--- src/rtl/parity_serial_tx_if.sv ---
// rtl/parity_serial_tx_if.sv - word handshake and serial frame signals for parity_serial_tx
interface parity_serial_tx_if #(
    parameter int WIDTH = 8
);
    logic [WIDTH-1:0] in_data;
    logic             in_valid;
    logic             in_ready;
    logic             tx_bit;
    logic             tx_frame;
    logic             tx_last;
    logic [7:0]       frame_count;

    modport master (
        output in_data,
        output in_valid,
        input  in_ready,
        input  tx_bit,
        input  tx_frame,
        input  tx_last,
        input  frame_count
    );

    modport slave (
        input  in_data,
        input  in_valid,
        output in_ready,
        output tx_bit,
        output tx_frame,
        output tx_last,
        output frame_count
    );
endinterface

--- src/rtl/parity_serial_tx.sv ---
// rtl/parity_serial_tx.sv - LSB-first serialiser appending one even/odd parity bit per word
module parity_serial_tx #(
    parameter int WIDTH = 8,
    parameter bit ODD   = 1'b0
) (
    input  logic                clk,
    input  logic                reset,
    parity_serial_tx_if.slave   bus
);
    typedef enum logic [1:0] {IDLE, DATA, PARITY} state_t;

    localparam int IDX_W = (WIDTH > 1) ? $clog2(WIDTH) : 1;
    localparam logic [IDX_W-1:0] LAST_IDX = IDX_W'(WIDTH - 1);

    state_t           state_q, state_d;
    logic [WIDTH-1:0] shift_q, shift_d;
    logic [IDX_W-1:0] idx_q, idx_d;
    logic             parity_q, parity_d;
    logic [7:0]       count_q, count_d;
    logic             accept;

    assign accept = bus.in_valid & bus.in_ready;

    always_ff @(posedge clk) begin
        if (reset) begin
            state_q  <= IDLE;
            shift_q  <= '0;
            idx_q    <= '0;
            parity_q <= 1'b0;
            count_q  <= 8'd0;
        end else begin
            state_q  <= state_d;
            shift_q  <= shift_d;
            idx_q    <= idx_d;
            parity_q <= parity_d;
            count_q  <= count_d;
        end
    end

    always_comb begin
        state_d  = state_q;
        shift_d  = shift_q;
        idx_d    = idx_q;
        parity_d = parity_q;
        count_d  = count_q;
        case (state_q)
            IDLE: begin
                if (accept) begin
                    state_d  = DATA;
                    shift_d  = bus.in_data;
                    idx_d    = '0;
                    parity_d = 1'b0;
                end
            end
            DATA: begin
                shift_d  = shift_q >> 1;
                parity_d = parity_q ^ shift_q[0];
                idx_d    = idx_q + IDX_W'(1);
                if (idx_q == LAST_IDX) begin
                    state_d = PARITY;
                    idx_d   = '0;
                end
            end
            PARITY: begin
                count_d = count_q + 8'd1;
                // A word waiting here starts the next frame with no idle gap.
                if (accept) begin
                    state_d  = DATA;
                    shift_d  = bus.in_data;
                    idx_d    = '0;
                    parity_d = 1'b0;
                end else begin
                    state_d = IDLE;
                end
            end
            default: state_d = IDLE;
        endcase
    end

    always_comb begin
        bus.in_ready    = 1'b1;
        bus.tx_bit      = 1'b0;
        bus.tx_frame    = 1'b0;
        bus.tx_last     = 1'b0;
        bus.frame_count = count_q;
        case (state_q)
            DATA: begin
                bus.in_ready = 1'b0;
                bus.tx_bit   = shift_q[0];
                bus.tx_frame = 1'b1;
            end
            PARITY: begin
                bus.tx_bit   = parity_q ^ ODD;
                bus.tx_frame = 1'b1;
                bus.tx_last  = 1'b1;
            end
            default: ;
        endcase
    end
endmodule
--- src/flat_wrapper.sv ---
// flat-port wrapper written by rule: the top's interface ports become plain ports
module parity_serial_tx_flat 
#(
    parameter int WIDTH = 8,
    parameter bit ODD   = 1'b0
)
  (clk, reset, bus_in_data, bus_in_valid, bus_in_ready, bus_tx_bit, bus_tx_frame, bus_tx_last, bus_frame_count);
  parity_serial_tx_if #(.WIDTH(WIDTH)) bus_i ();
  input  logic clk;
  input  logic reset;
  input wire logic [$bits(bus_i.in_data)-1:0] bus_in_data;
  input wire logic [$bits(bus_i.in_valid)-1:0] bus_in_valid;
  output wire logic [$bits(bus_i.in_ready)-1:0] bus_in_ready;
  output wire logic [$bits(bus_i.tx_bit)-1:0] bus_tx_bit;
  output wire logic [$bits(bus_i.tx_frame)-1:0] bus_tx_frame;
  output wire logic [$bits(bus_i.tx_last)-1:0] bus_tx_last;
  output wire logic [$bits(bus_i.frame_count)-1:0] bus_frame_count;
  assign bus_i.in_data = bus_in_data;
  assign bus_i.in_valid = bus_in_valid;
  assign bus_in_ready = bus_i.in_ready;
  assign bus_tx_bit = bus_i.tx_bit;
  assign bus_tx_frame = bus_i.tx_frame;
  assign bus_tx_last = bus_i.tx_last;
  assign bus_frame_count = bus_i.frame_count;
  parity_serial_tx #(.WIDTH(WIDTH), .ODD(ODD)) u_core (.clk(clk), .reset(reset), .bus(bus_i));
endmodule
--- config.mk ---
export PLATFORM = ihp-sg13g2
export DESIGN_NAME = parity_serial_tx_flat
export DESIGN_NICKNAME = d
export VERILOG_FILES = /design/src/rtl/parity_serial_tx_if.sv /design/src/rtl/parity_serial_tx.sv /design/src/flat_wrapper.sv
export SDC_FILE = /design/constraint.sdc
export NUM_CORES = 1
export LEC_CHECK = 0
export ABC_AREA = 1
export BUFFER_PORTS_ARGS = -buffer_cell sg13g2_buf_2
export CORE_UTILIZATION = 40
export DETAILED_ROUTE_END_ITERATION = 16
export GPL_TIMING_DRIVEN = 0
export MAX_ROUTING_LAYER = Metal4
export PLACE_DENSITY = 0.65
export SYNTH_ARGS = -nofsm -noshare
export SYNTH_HDL_FRONTEND = slang
export SYNTH_SLANG_ARGS = --single-unit
--- constraint.sdc ---
create_clock -name clk -period 1.1 [get_ports clk]
set_clock_uncertainty 0.2 [all_clocks]
set_input_delay 0.165 -clock clk [delete_from_list [all_inputs] [get_ports clk]]
set_output_delay 0.165 -clock clk [all_outputs]
set_load 0.05 [all_outputs]
**Yosys cells after proc, flatten, opt, wreduce, memory -nomap -nowiden**

Index checks and enable logic that the tools add are counted.

- Register bits: 22
- Bits of input ports: 11
- Output and inout port bits: 12
- Logic and storage cells: 36

- Add/subtract/negate cells: 2
- Equal/unequal tests: 6
- Multiplexer cells: 15
- Bitwise logic cells: 2
- Reductions and logical operators: 6

Operators with widths:

| cell | count |
|---|---|
| one-hot mux 8 bit (2 select lines) | 1 |
| adder 8 x 1 -> 8 bit, second input constant | 1 |
| 2-to-1 mux 8 bit | 1 |
| 2-to-1 mux 3 bit | 2 |
| != test 2 x 1 -> 1 bit, second input constant | 3 |
| one-hot mux 2 bit (3 select lines) | 1 |
| one-hot mux 3 bit (2 select lines) | 1 |
| 2-to-1 mux 1 bit | 5 |
| 2-to-1 mux 2 bit | 2 |
| one-hot mux 1 bit (2 select lines) | 2 |
| AND reduction 2 bit | 2 |
| OR reduction 2 bit | 2 |
| adder 3 x 1 -> 3 bit, second input constant | 1 |
| == test 3 bit, second input constant | 1 |
| == test 2 x 1 -> 1 bit, second input constant | 1 |
| == test 2 bit, second input constant | 1 |
| logical NOT 2 bit | 1 |
| nonzero test 2 bit | 1 |
| AND 1 bit | 1 |
| bitwise XOR 1 bit | 1 |

**Logic depth before layout (Yosys ltp)**

Gate-level depths: netlist (run 1).

- Depth in word-level cells: 5
- Depth in mapped cells: 8
- Gate-level depth less buffers: 8

**Worst setup path before layout (run 1)**

OpenSTA, ideal clock, no wires.

- Path kind: register -> output
- From: reg u_core.state_q[0]
- To: out bus_tx_frame
- Arrival: 0.957 ns
- Required time: 0.735 ns
- Slack: -0.222 ns
- Cell stages (with the launch flop): 6
- Path buffers: 1
- Cells stage by stage: dfrbpq_1 inv_4 nor2_1 inv_1 buf_1 nand2_1

- Word-level cells in the longest chain between the ends: 3
- Elaborated cells between the ends (all ways): 4
- Those cells by class: eq/ne (2); mux (1); reduce/logical (1)

RTL lines:

| what | RTL line | RTL |
|---|---|---|
| start: declaration | parity_serial_tx.sv:15 | `state_t state_q, state_d;` |
| start signal: assignment | parity_serial_tx.sv:32 | `state_q <= state_d;` |
| == test 2 x 1 -> 1 bit / == test 2 bit (equally long branches) | parity_serial_tx.sv:86 | `case (state_q)` |
| OR reduction 2 bit (no line) * | -- |  |
| 2-to-1 mux 1 bit * | parity_serial_tx.sv:86 |  |
| end: declaration | flat_wrapper.sv:15 | `output wire logic [$bits(bus_i.tx_frame)-1:0] bus_tx_frame;` |

Mark *: on every way between the ends. The rest lies on a longest branch, timed or not.

**Worst setup path after layout (run 1)**

- From: reg u_core.state_q[0]
- To: out bus_tx_bit

- Word-level cells in the longest chain between the ends: 2
- Elaborated cells between the ends (all ways): 3
- Those cells by class: eq/ne (2); mux (1)

RTL lines:

| what | RTL line | RTL |
|---|---|---|
| == test 2 bit / == test 2 x 1 -> 1 bit (equally long branches) | parity_serial_tx.sv:86 |  |
| one-hot mux 1 bit (2 select lines) * | parity_serial_tx.sv:86 |  |
| end: declaration | flat_wrapper.sv:14 | `output wire logic [$bits(bus_i.tx_bit)-1:0] bus_tx_bit;` |

Marked as above.

==> results.cfg, run 1 <==
[routing]
drt_wl_total_um = 3410
avgRoutedWirePerCell_um = 18.2
drtIter0Drc = 30
vias_per_cell = 4.97
vias = 930
drt_first_pass_iters = 4
drc = 0
route.antenna.remaining_nets = 0

[clocking]
path_clk_slew_ns = 0.06
h-tree-depth = 2
root_buffer = buf_2
cts_tree = done
numCtsBuffers = 5
clk_latency_ns = 0.20
cts_sinks = 22
clockBufferDepth = 2

[worst_setup_path]
r2r-end = u_core.bus.frame_count[7]
path_class = register to output port
cp_data_required_time_ns = 0.73
critPathCaptureType = output port
crit_arrival_ns = 0.85
rr_startpoint = u_core.state_q[0]
worstPathMaxFanout = 2
crit_path_start_kind = register
r2r_cells = 8
ff2ff_setup_slack_ns = -0.04

[timing]
relSlewSlack = 0.918
fin_ws_ns = -0.115
fmax_mhz = 823
worst_pin_slew_ns = 0.205
min_period_ns = 1.21
finalCritPeriodShare = 1.10
rsz0062_at_grt = true
hold_viol_final = 0
drv_fanout = 0
setup_viol = 7
drv_slew = 0

[layout]
layout.nets = 198
diodes = 0
drive_gt1_frac = 0.326
design_area_mm2 = 0.00264
fillers = 250
stdcell_count = 187
syn2layout_area_growth_pct = 40.2

[status]
violations = negative setup slack
status = complete, but fails checks

[synthesis]
synth_top_cell_area_share = 0.573
yosys-top-cells-count = 22 x dfrbpq_1, 19 x nor3_1, 18 x nor2_1, 12 x inv_1, 12 x o21ai_1
yosysTopAreaCell = dfrbpq_1
yosysWarnings = 1
avgSynthCellArea_um2 = 15.9
ys_seq_area_frac = 0.573
syn_inst = 118
synth_ff_type = dfrbpq_1
ys_top_cells_by_area = dfrbpq_1 57%, nor3_1 9.2%, nor2_1 6.9%, o21ai_1 5.8%, inv_1 3.5%
synthMostInstantiatedCell = dfrbpq_1
syn_area_mm2 = 0.00188
synth_cell_types = 19
ys_ff_latch = 22

[placed_design]
io_buffers = 22
dp_cells = 165
place_congestion = 0.559
hpwlAfterDp_um = 2450
place_area_mm2 = 0.00228

[floorplanning]
die_y_um = 104
core_mm2 = 0.00438
io_pins = 23
nWellTaps = 0
die_area_mm2 = 0.0107
die_w_um = 104
std_cell_rows = 17
start_util = 0.430

[worst_hold_path]
min-delay-start = bus_in_data[5]
hold_path.class = input pin to register
worst_hold_path.endpoint = u_core.shift_q[5]
hold_path_depth = 3

[global_route]
grt_pass1_wl_um = 5550
antenna_found_initial = 0
grt_max_degree = 9
grt_remaining_overflow = 0
grt_pass1_vias = 962
grtUsageTotal = 0.0657

[power_and_ir_drop]
power_density_mw_per_mm2 = 593
finalPower_w = 0.00156
ir_worst_vdd_mv = 5.84
p_leak_nw = 121

[flow_run]
maxCapViolCount = 0
## how the worst max path moves through the flow
stage | cells past startpoint | startpoint | endpoint | slack, ns
3_5_place_dp | 8 | u_core.state_q[0] | u_core.bus.frame_count[7] | -0.13
6_report | 7 | u_core.state_q[0] | bus_tx_bit | -0.11
5_1_grt | 7 | u_core.state_q[0] | bus_tx_bit | -0.19
3_3_place_gp | 6 | bus_in_valid | u_core.shift_q[6] | -0.09
2_1_floorplan | 7 | u_core.bus.frame_count[1] | u_core.bus.frame_count[7] | -0.04
4_1_cts | 7 | u_core.state_q[0] | bus_tx_bit | -0.12
## power by group
group | switching (W) | internal (W)
sequential | 0.0000132 | 0.00112
clock | 0.000175 | 0.0000967
combinational | 0.0000907 | 0.0000704
## layout by cell type, fill, tap and decap left out, drive strengths merged
cell and n:
o21ai 12, a21oi 4, nor3 19, nand2 11, dfrbpq 22, dlygate4sd3 5, buf 45, nor4 1
a221oi 2, nand2b 1, nand3 2, nor2b 6, nor2 19, a22oi 1, inv 15, tiehi 22
## worst max-delay path: stages, from the launching register on
cell and delay, ns:
dfrbpq_2 0.22, inv_4 0.03, nor2_2 0.07, inv_2 0.04
nor2_2 0.06, inv_2 0.04, o21ai_1 0.04, buf_4 0.15
## routing by layer
layer / track usage / wire length [µm] / vias to the layer above
Metal4: 0 / 65 / 0
Metal2: 0.124 / 1980 / 388
Metal5: - / 0 / -
Metal1: - / - / 524
Metal3: 0.0710 / 1360 / 18
## metrics by stage
stage / util / worst slack, ns / hold WS, ns / TNS, ns
6_report: 0.602 / -0.115 / 0.00493 / -0.300
5_1_grt: 0.602 / -0.195 / 0.00201 / -1.50
4_1_cts: 0.577 / -0.120 / 0.0000819 / -0.316
3_5_place_dp: 0.519 / -0.133 / 0.0994 / -0.857
3_3_place_gp: 0.513 / -0.0900 / 0.0970 / -0.589
2_1_floorplan: - / -0.0371 / 0.0264 / -0.0371
## cell type report
class / count / area [µm²] / area share
sequential: 22 / 1090 / 0.411
multi-input combinational: 78 / 742 / 0.281
timing repair buffer: 41 / 468 / 0.177
tie: 22 / 160 / 0.0605
inverter: 13 / 94.3 / 0.0358
clock buffer: 5 / 45.4 / 0.0172
buffer: 4 / 32.7 / 0.0124
clock inverter: 2 / 10.9 / 0.00413
## state kept, by name, indices dropped and copies added (netlist names)
name / flops
u_core.idx_q: 3
u_core.shift_q: 8
u_core.bus.frame_count: 8
u_core.parity_q: 1
u_core.state_q: 2
## kinds of logic (layout without fill, tap and decap cells)
family	Yosys count	after routing	synth area share
AO/OA/AOI/OAI	19	19	0.0983
AND/OR/NAND/NOR	59	59	0.269
other	1	22	0.00386
buffers and inverters	17	65	0.0559
flip-flops	22	22	0.573
## what timing repair did
action	CTS	global route
hold buffers	4	1
setup endpoints to repair	20	21
gates resized for setup	22	12
hold endpoints to repair	4	1
pin swaps	3	6
setup buffers	5	6
Power figures use the tool's default switching activity.
==> run 2: changes to the inputs <==
--- a/config.mk
+++ b/config.mk
@@ -11,7 +11,7 @@
 export DETAILED_ROUTE_END_ITERATION = 16
 export GPL_TIMING_DRIVEN = 0
 export MAX_ROUTING_LAYER = Metal4
-export PLACE_DENSITY = 0.65
+export PLACE_DENSITY = 0.62
 export SYNTH_ARGS = -nofsm -noshare
 export SYNTH_HDL_FRONTEND = slang
 export SYNTH_SLANG_ARGS = --single-unit
==> constraint.sdc (replaced) <==
create_clock -name clk -period 1.24 [get_ports clk]
set_clock_uncertainty 0.2 [all_clocks]
set_input_delay 0.186 -clock clk [delete_from_list [all_inputs] [get_ports clk]]
set_output_delay 0.186 -clock clk [all_outputs]
set_load 0.05 [all_outputs]
==> results.cfg, run 2 (same netlist as run 1, synthesis figures left out) <==
[worst_setup_path]
crit_path_start_kind = register
path_class = register to output port
critPathCaptureType = output port
crit_path_start = u_core.state_q[0]
rr_startpoint = u_core.state_q[0]
worstPathMaxFanout = 8
cp_data_required_time_ns = 0.85
ff2ff_setup_slack_ns = 0.07
crit_arrival_ns = 0.87

[routing]
vias = 918
avgRoutedWirePerCell_um = 18.7
drt_wl_total_um = 3440
route.antenna.remaining_nets = 0
drtIter0Drc = 24
drc = 0
drt_first_pass_iters = 4
vias_per_cell = 4.99

[global_route]
antenna_found_initial = 0
grt_pass1_wl_um = 5650
grtUsageTotal = 0.0683
grt_max_degree = 9
grt_remaining_overflow = 0
grt_pass1_vias = 907

[layout]
diodes = 0
stdcell_count = 184
design_area_mm2 = 0.00253
layout.nets = 195
fillers = 251
drive_gt1_frac = 0.272
syn2layout_area_growth_pct = 34.4
final_cell_mix = 26 x buf_2, 22 x tiehi, 18 x nor3_1, 18 x dfrbpq_1, 16 x nor2_1
final_common_cell = buf_2

[power_and_ir_drop]
clock_power_share = 0.175
ir_worst_vdd_mv = 5.46
seqPwrFrac = 0.727
p_comb_frac = 0.098
power_density_mw_per_mm2 = 546
p_leak_nw = 126
p_sw_frac = 0.179
net-switching-power_w = 0.000247
intPower_w = 0.00114
finalPower_w = 0.00138

[status]
status = complete, but fails checks
violations = negative setup slack

[clocking]
root_buffer = buf_2
clk_latency_ns = 0.20
path_clk_slew_ns = 0.07
clockBufferDepth = 2
cts_tree = done
cts_sinks = 22
numCtsBuffers = 5
h-tree-depth = 2

[timing]
drv_fanout = 0
holdWs_ns = 0.0163
setup_viol = 2
drv_slew = 0
fmax_mhz = 797
rsz0062_at_grt = true
relSlewSlack = 0.918
finalCritPeriodShare = 1.01
min_period_ns = 1.26
setup-tns-final_ns = -0.0179
hold_viol_final = 0
worst_pin_slew_ns = 0.205
fin_ws_ns = -0.0155

[flow_run]
maxCapViolCount = 0

[placed_design]
dp_cells = 165
io_buffers = 22
place_area_mm2 = 0.00227
place_congestion = 0.559
hpwlAfterDp_um = 2540

[floorplanning]
std_cell_rows = 17
start_util = 0.430
io_pins = 23
die_w_um = 104
core_mm2 = 0.00438
nWellTaps = 0
die_y_um = 104
die_area_mm2 = 0.0107

[worst_hold_path]
hold_path.class = input pin to register
min-delay-start = reset
==> run 2: cell types whose count changed in the layout (fill, tap and decap cells not counted), moves of 2 or more <==
cell / before / now
buf_4: 1 / 3
buf_8: 5 / 2
inv_1: 8 / 11
inv_4: 3 / 1
nor2_1: 13 / 16
nor2_2: 6 / 3
nor3_1: 16 / 18
nor3_2: 3 / 1
==> run 2: timing repair <==
item | 4_1_cts | 5_1_grt
gates cloned | 0 | 0
gates resized for setup | 12 | 8
setup endpoints to repair | 5 | 14
setup buffers | 3 | 5
hold buffers | 4 | 0
hold endpoints to repair | 4 | 0
pin swaps | 1 | 3
==> run 2: metrics by stage <==
stage	setup slack [ns]	util
final	-0.0155	0.577
after detailed placement	0.00556	0.518
after floorplan	0.00396	-
after global placement	0.0465	0.512
after CTS	-0.0140	0.563
after global routing	-0.105	0.577
==> run 2: layout make-up <==
class,instances,area [µm²],area share
clock buffer,5,45.4,0.0179
multi-input combinational,78,713,0.282
buffer,4,30.8,0.0122
tie,22,160,0.0631
inverter,13,81.6,0.0323
timing repair buffer,38,403,0.159
clock inverter,2,10.9,0.00430
sequential,22,1090,0.429
==> run 2: metal layers <==
metal / global-route usage / up-vias / wire length, µm
Metal5: - / - / 0
Metal4: 0 / 0 / 65
Metal3: 0.0740 / 14 / 1460
Metal2: 0.129 / 386 / 1920
Metal1: - / 518 / -
==> run 2: critical path: stages, from the launching register on <==
cell	delay (ns)
dfrbpq_2	0.21
inv_4	0.03
nor2_2	0.08
inv_2	0.05
buf_2	0.09
buf_8	0.09
nand2_2	0.04
buf_8	0.08
==> run 2: power groups by stage <==
stage               clock (W)  sequential, W  combinational, W
CTS                  0.000249        0.00100          0.000129
global placement            0        0.00102          0.000102
floorplan                   0        0.00102         0.0000723
finish               0.000242        0.00100          0.000135
detailed placement          0        0.00102          0.000107
global route         0.000276        0.00100          0.000152
==> run 2: path summary, 6_finish.rpt <==
| kind | depth (start not counted) | end |
|---|---|---|
| setup reg to reg | 8 | u_core.bus.frame_count[5] |
| hold reg to reg | 2 | u_core.state_q[1] |
| setup / recovery | 7 | bus_tx_frame |
| hold / removal | 3 | u_core.bus.frame_count[0] |
==> run 3: changes to the inputs <==
--- a/config.mk
+++ b/config.mk
@@ -5,7 +5,6 @@
 export SDC_FILE = /design/constraint.sdc
 export NUM_CORES = 1
 export LEC_CHECK = 0
-export ABC_AREA = 1
 export BUFFER_PORTS_ARGS = -buffer_cell sg13g2_buf_2
 export CORE_UTILIZATION = 40
 export DETAILED_ROUTE_END_ITERATION = 16
==> results.cfg, run 3 <==
[status]
status = completed

[clocking]
h-tree-depth = 2
cts_tree = done
numCtsBuffers = 5
root_buffer = buf_4
cts_sinks = 22
clockBufferDepth = 2
clk_latency_ns = 0.19
path_clk_slew_ns = 0.04

[timing]
setup_viol = 0
rsz0062_at_grt = true
drv_fanout = 0
finalCritPeriodShare = 0.998
min_period_ns = 1.24
worst_pin_slew_ns = 0.166
fmax_mhz = 808
relSlewSlack = 0.934
drv_slew = 0
hold_viol_final = 0

[global_route]
antenna_found_initial = 0
grtUsageTotal = 0.0651
grt_pass1_wl_um = 5430
grt_pass1_vias = 878
grt_max_degree = 9
grt_remaining_overflow = 0

[floorplanning]
core_mm2 = 0.00477
start_util = 0.418
die_w_um = 106
die_y_um = 106
io_pins = 23
std_cell_rows = 18
die_area_mm2 = 0.0111
nWellTaps = 0

[power_and_ir_drop]
finalPower_w = 0.00146
p_leak_nw = 149
power_density_mw_per_mm2 = 565
ir_worst_vdd_mv = 4.25

[synthesis]
synth_cell_types = 23
syn_area_mm2 = 0.00199
synth_compound_area_frac = 0.0346
ys_ff_latch = 22
synth_top_cell_area_share = 0.541
synth_mux_area_frac = 0.0729
avgSynthCellArea_um2 = 17.9
synth-xor-area-share = 0.0656
ys_seq_area_frac = 0.541
syn_inst = 111
ys_top_cells_by_area = dfrbpq_1 54%, nor2_1 10%, mux2_1 7.3%, xor2_1 4.4%, nor3_1 3.6%
synthMostInstantiatedCell = nor2_1
synth_comb_area_leader = simple AND/OR/NAND/NOR gates
yosysWarnings = 1
synth_ff_type = dfrbpq_1
yosys-top-cells-count = 28 x nor2_1, 22 x dfrbpq_1, 8 x mux2_1, 8 x nor3_1, 6 x xor2_1
yosysTopAreaCell = dfrbpq_1
synthSimpleGateAreaFrac = 0.237

[layout]
drive_gt1_frac = 0.225
fillers = 272
layout.nets = 184
design_area_mm2 = 0.00259
multiInputGateArea_um2 = 820
final_cell_mix = 27 x nor2_1, 22 x tiehi, 21 x buf_2, 21 x dfrbpq_1, 11 x buf_1
final_common_cell = nor2_1
syn2layout_area_growth_pct = 30.1
ff_latch_area_mm2 = 0.00108
diodes = 0

[worst_setup_path]
slowest_delay_ns = 0.20
crit_path_start_kind = register
cpMostUsedCell = buf_8
worstPathMaxFanout = 8
cp_data_required_time_ns = 0.85
crit_arrival_ns = 0.85
cp_top_family = buffers and inverters
critPathCaptureType = output port
path_class = register to output port
cpMaxStageDelayCell = dfrbpq_2
path_buf_inv = 3
cp_cell_sequence = nor2b_2 -> inv_2 -> buf_8 -> nand2b_1 -> buf_8

[placed_design]
place_congestion = 0.557
io_buffers = 22
place_area_mm2 = 0.00239
hpwlAfterDp_um = 2540

[routing]
drt_first_pass_iters = 4
drc = 0
drt_wl_total_um = 3320
drtIter0Drc = 49
avgRoutedWirePerCell_um = 19.2
vias = 842
vias_per_cell = 4.87
route.antenna.remaining_nets = 0

[flow_run]
maxCapViolCount = 0

[worst_hold_path]
hold_path.class = input pin to register
==> run 3: final timing paths <==
kind / startpoint / end / slack (ns) / cells after the start
hold / removal: bus_in_data[5] / u_core.shift_q[5] / 0.09 / 4
setup reg to reg: u_core.state_q[0] / u_core.shift_q[4] / 0.10 / 7
setup / recovery: u_core.state_q[0] / bus_tx_frame / 0.003 / 5
hold reg to reg: u_core.shift_q[7] / u_core.shift_q[7] / 0.11 / 2
==> run 3: stage by stage <==
stage / hold WS, ns / util / setup TNS, ns / instances / setup WS, ns
2_1_floorplan: 0.0447 / - / 0 / 132 / 0.0487
3_5_place_dp: 0.101 / 0.501 / -0.472 / 160 / -0.0823
3_3_place_gp: 0.0960 / 0.492 / 0 / 154 / 0.0533
6_report: 0.0863 / 0.543 / 0 / 173 / 0.00288
5_1_grt: 0.0696 / 0.543 / -0.199 / 173 / -0.0753
4_1_cts: 0.0746 / 0.545 / -0.124 / 173 / -0.0473
==> run 3: worst register-to-register path, stage by stage, from the launching register on <==
cell and delay [ns]:
dfrbpq_2 0.19, buf_1 0.07, nor2b_2 0.08, buf_8 0.09, buf_4 0.11, mux2_1 0.16, nor2_1 0.06, nor3_1 0.04
==> run 3: cell type report <==
type	count	area share
Inverter	2	0.00490
Multi-Input combinational cell	80	0.317
Buffer	4	0.0182
Tie cell	22	0.0616
Clock buffer	5	0.0280
Sequential cell	22	0.417
Timing Repair Buffer	36	0.150
Clock inverter	2	0.00420
==> run 3: repair_timing <==
action                                  CTS  global route
gates resized for setup                  15             3
endpoints found under the setup margin    4             9
endpoints found under the hold margin     3             0
setup buffers                             6             1
pin swaps                                 1             0
hold buffers                              2             0
==> run 3: cell families after synthesis <==
group	count (synthesis)
compound gates	7
xor+xnor	9
buf+inv	8
flops	22
mux	8
other cells	1
simple gates	56
==> run 3: power by group <==
group          total, W  switching [W]  internal [W]
sequential      0.00101      0.0000116      0.000996
clock          0.000308       0.000155      0.000153
combinational  0.000149      0.0000732     0.0000753
total           0.00146       0.000240       0.00122
==> run 3: routing by layer <==
layer / part of all wire / track usage / routed length (µm)
Metal2: 0.55 / 0.124 / 1840
Metal3: 0.43 / 0.0699 / 1420
Metal4: 0.017 / 0 / 57
Metal5: 0 / - / 0
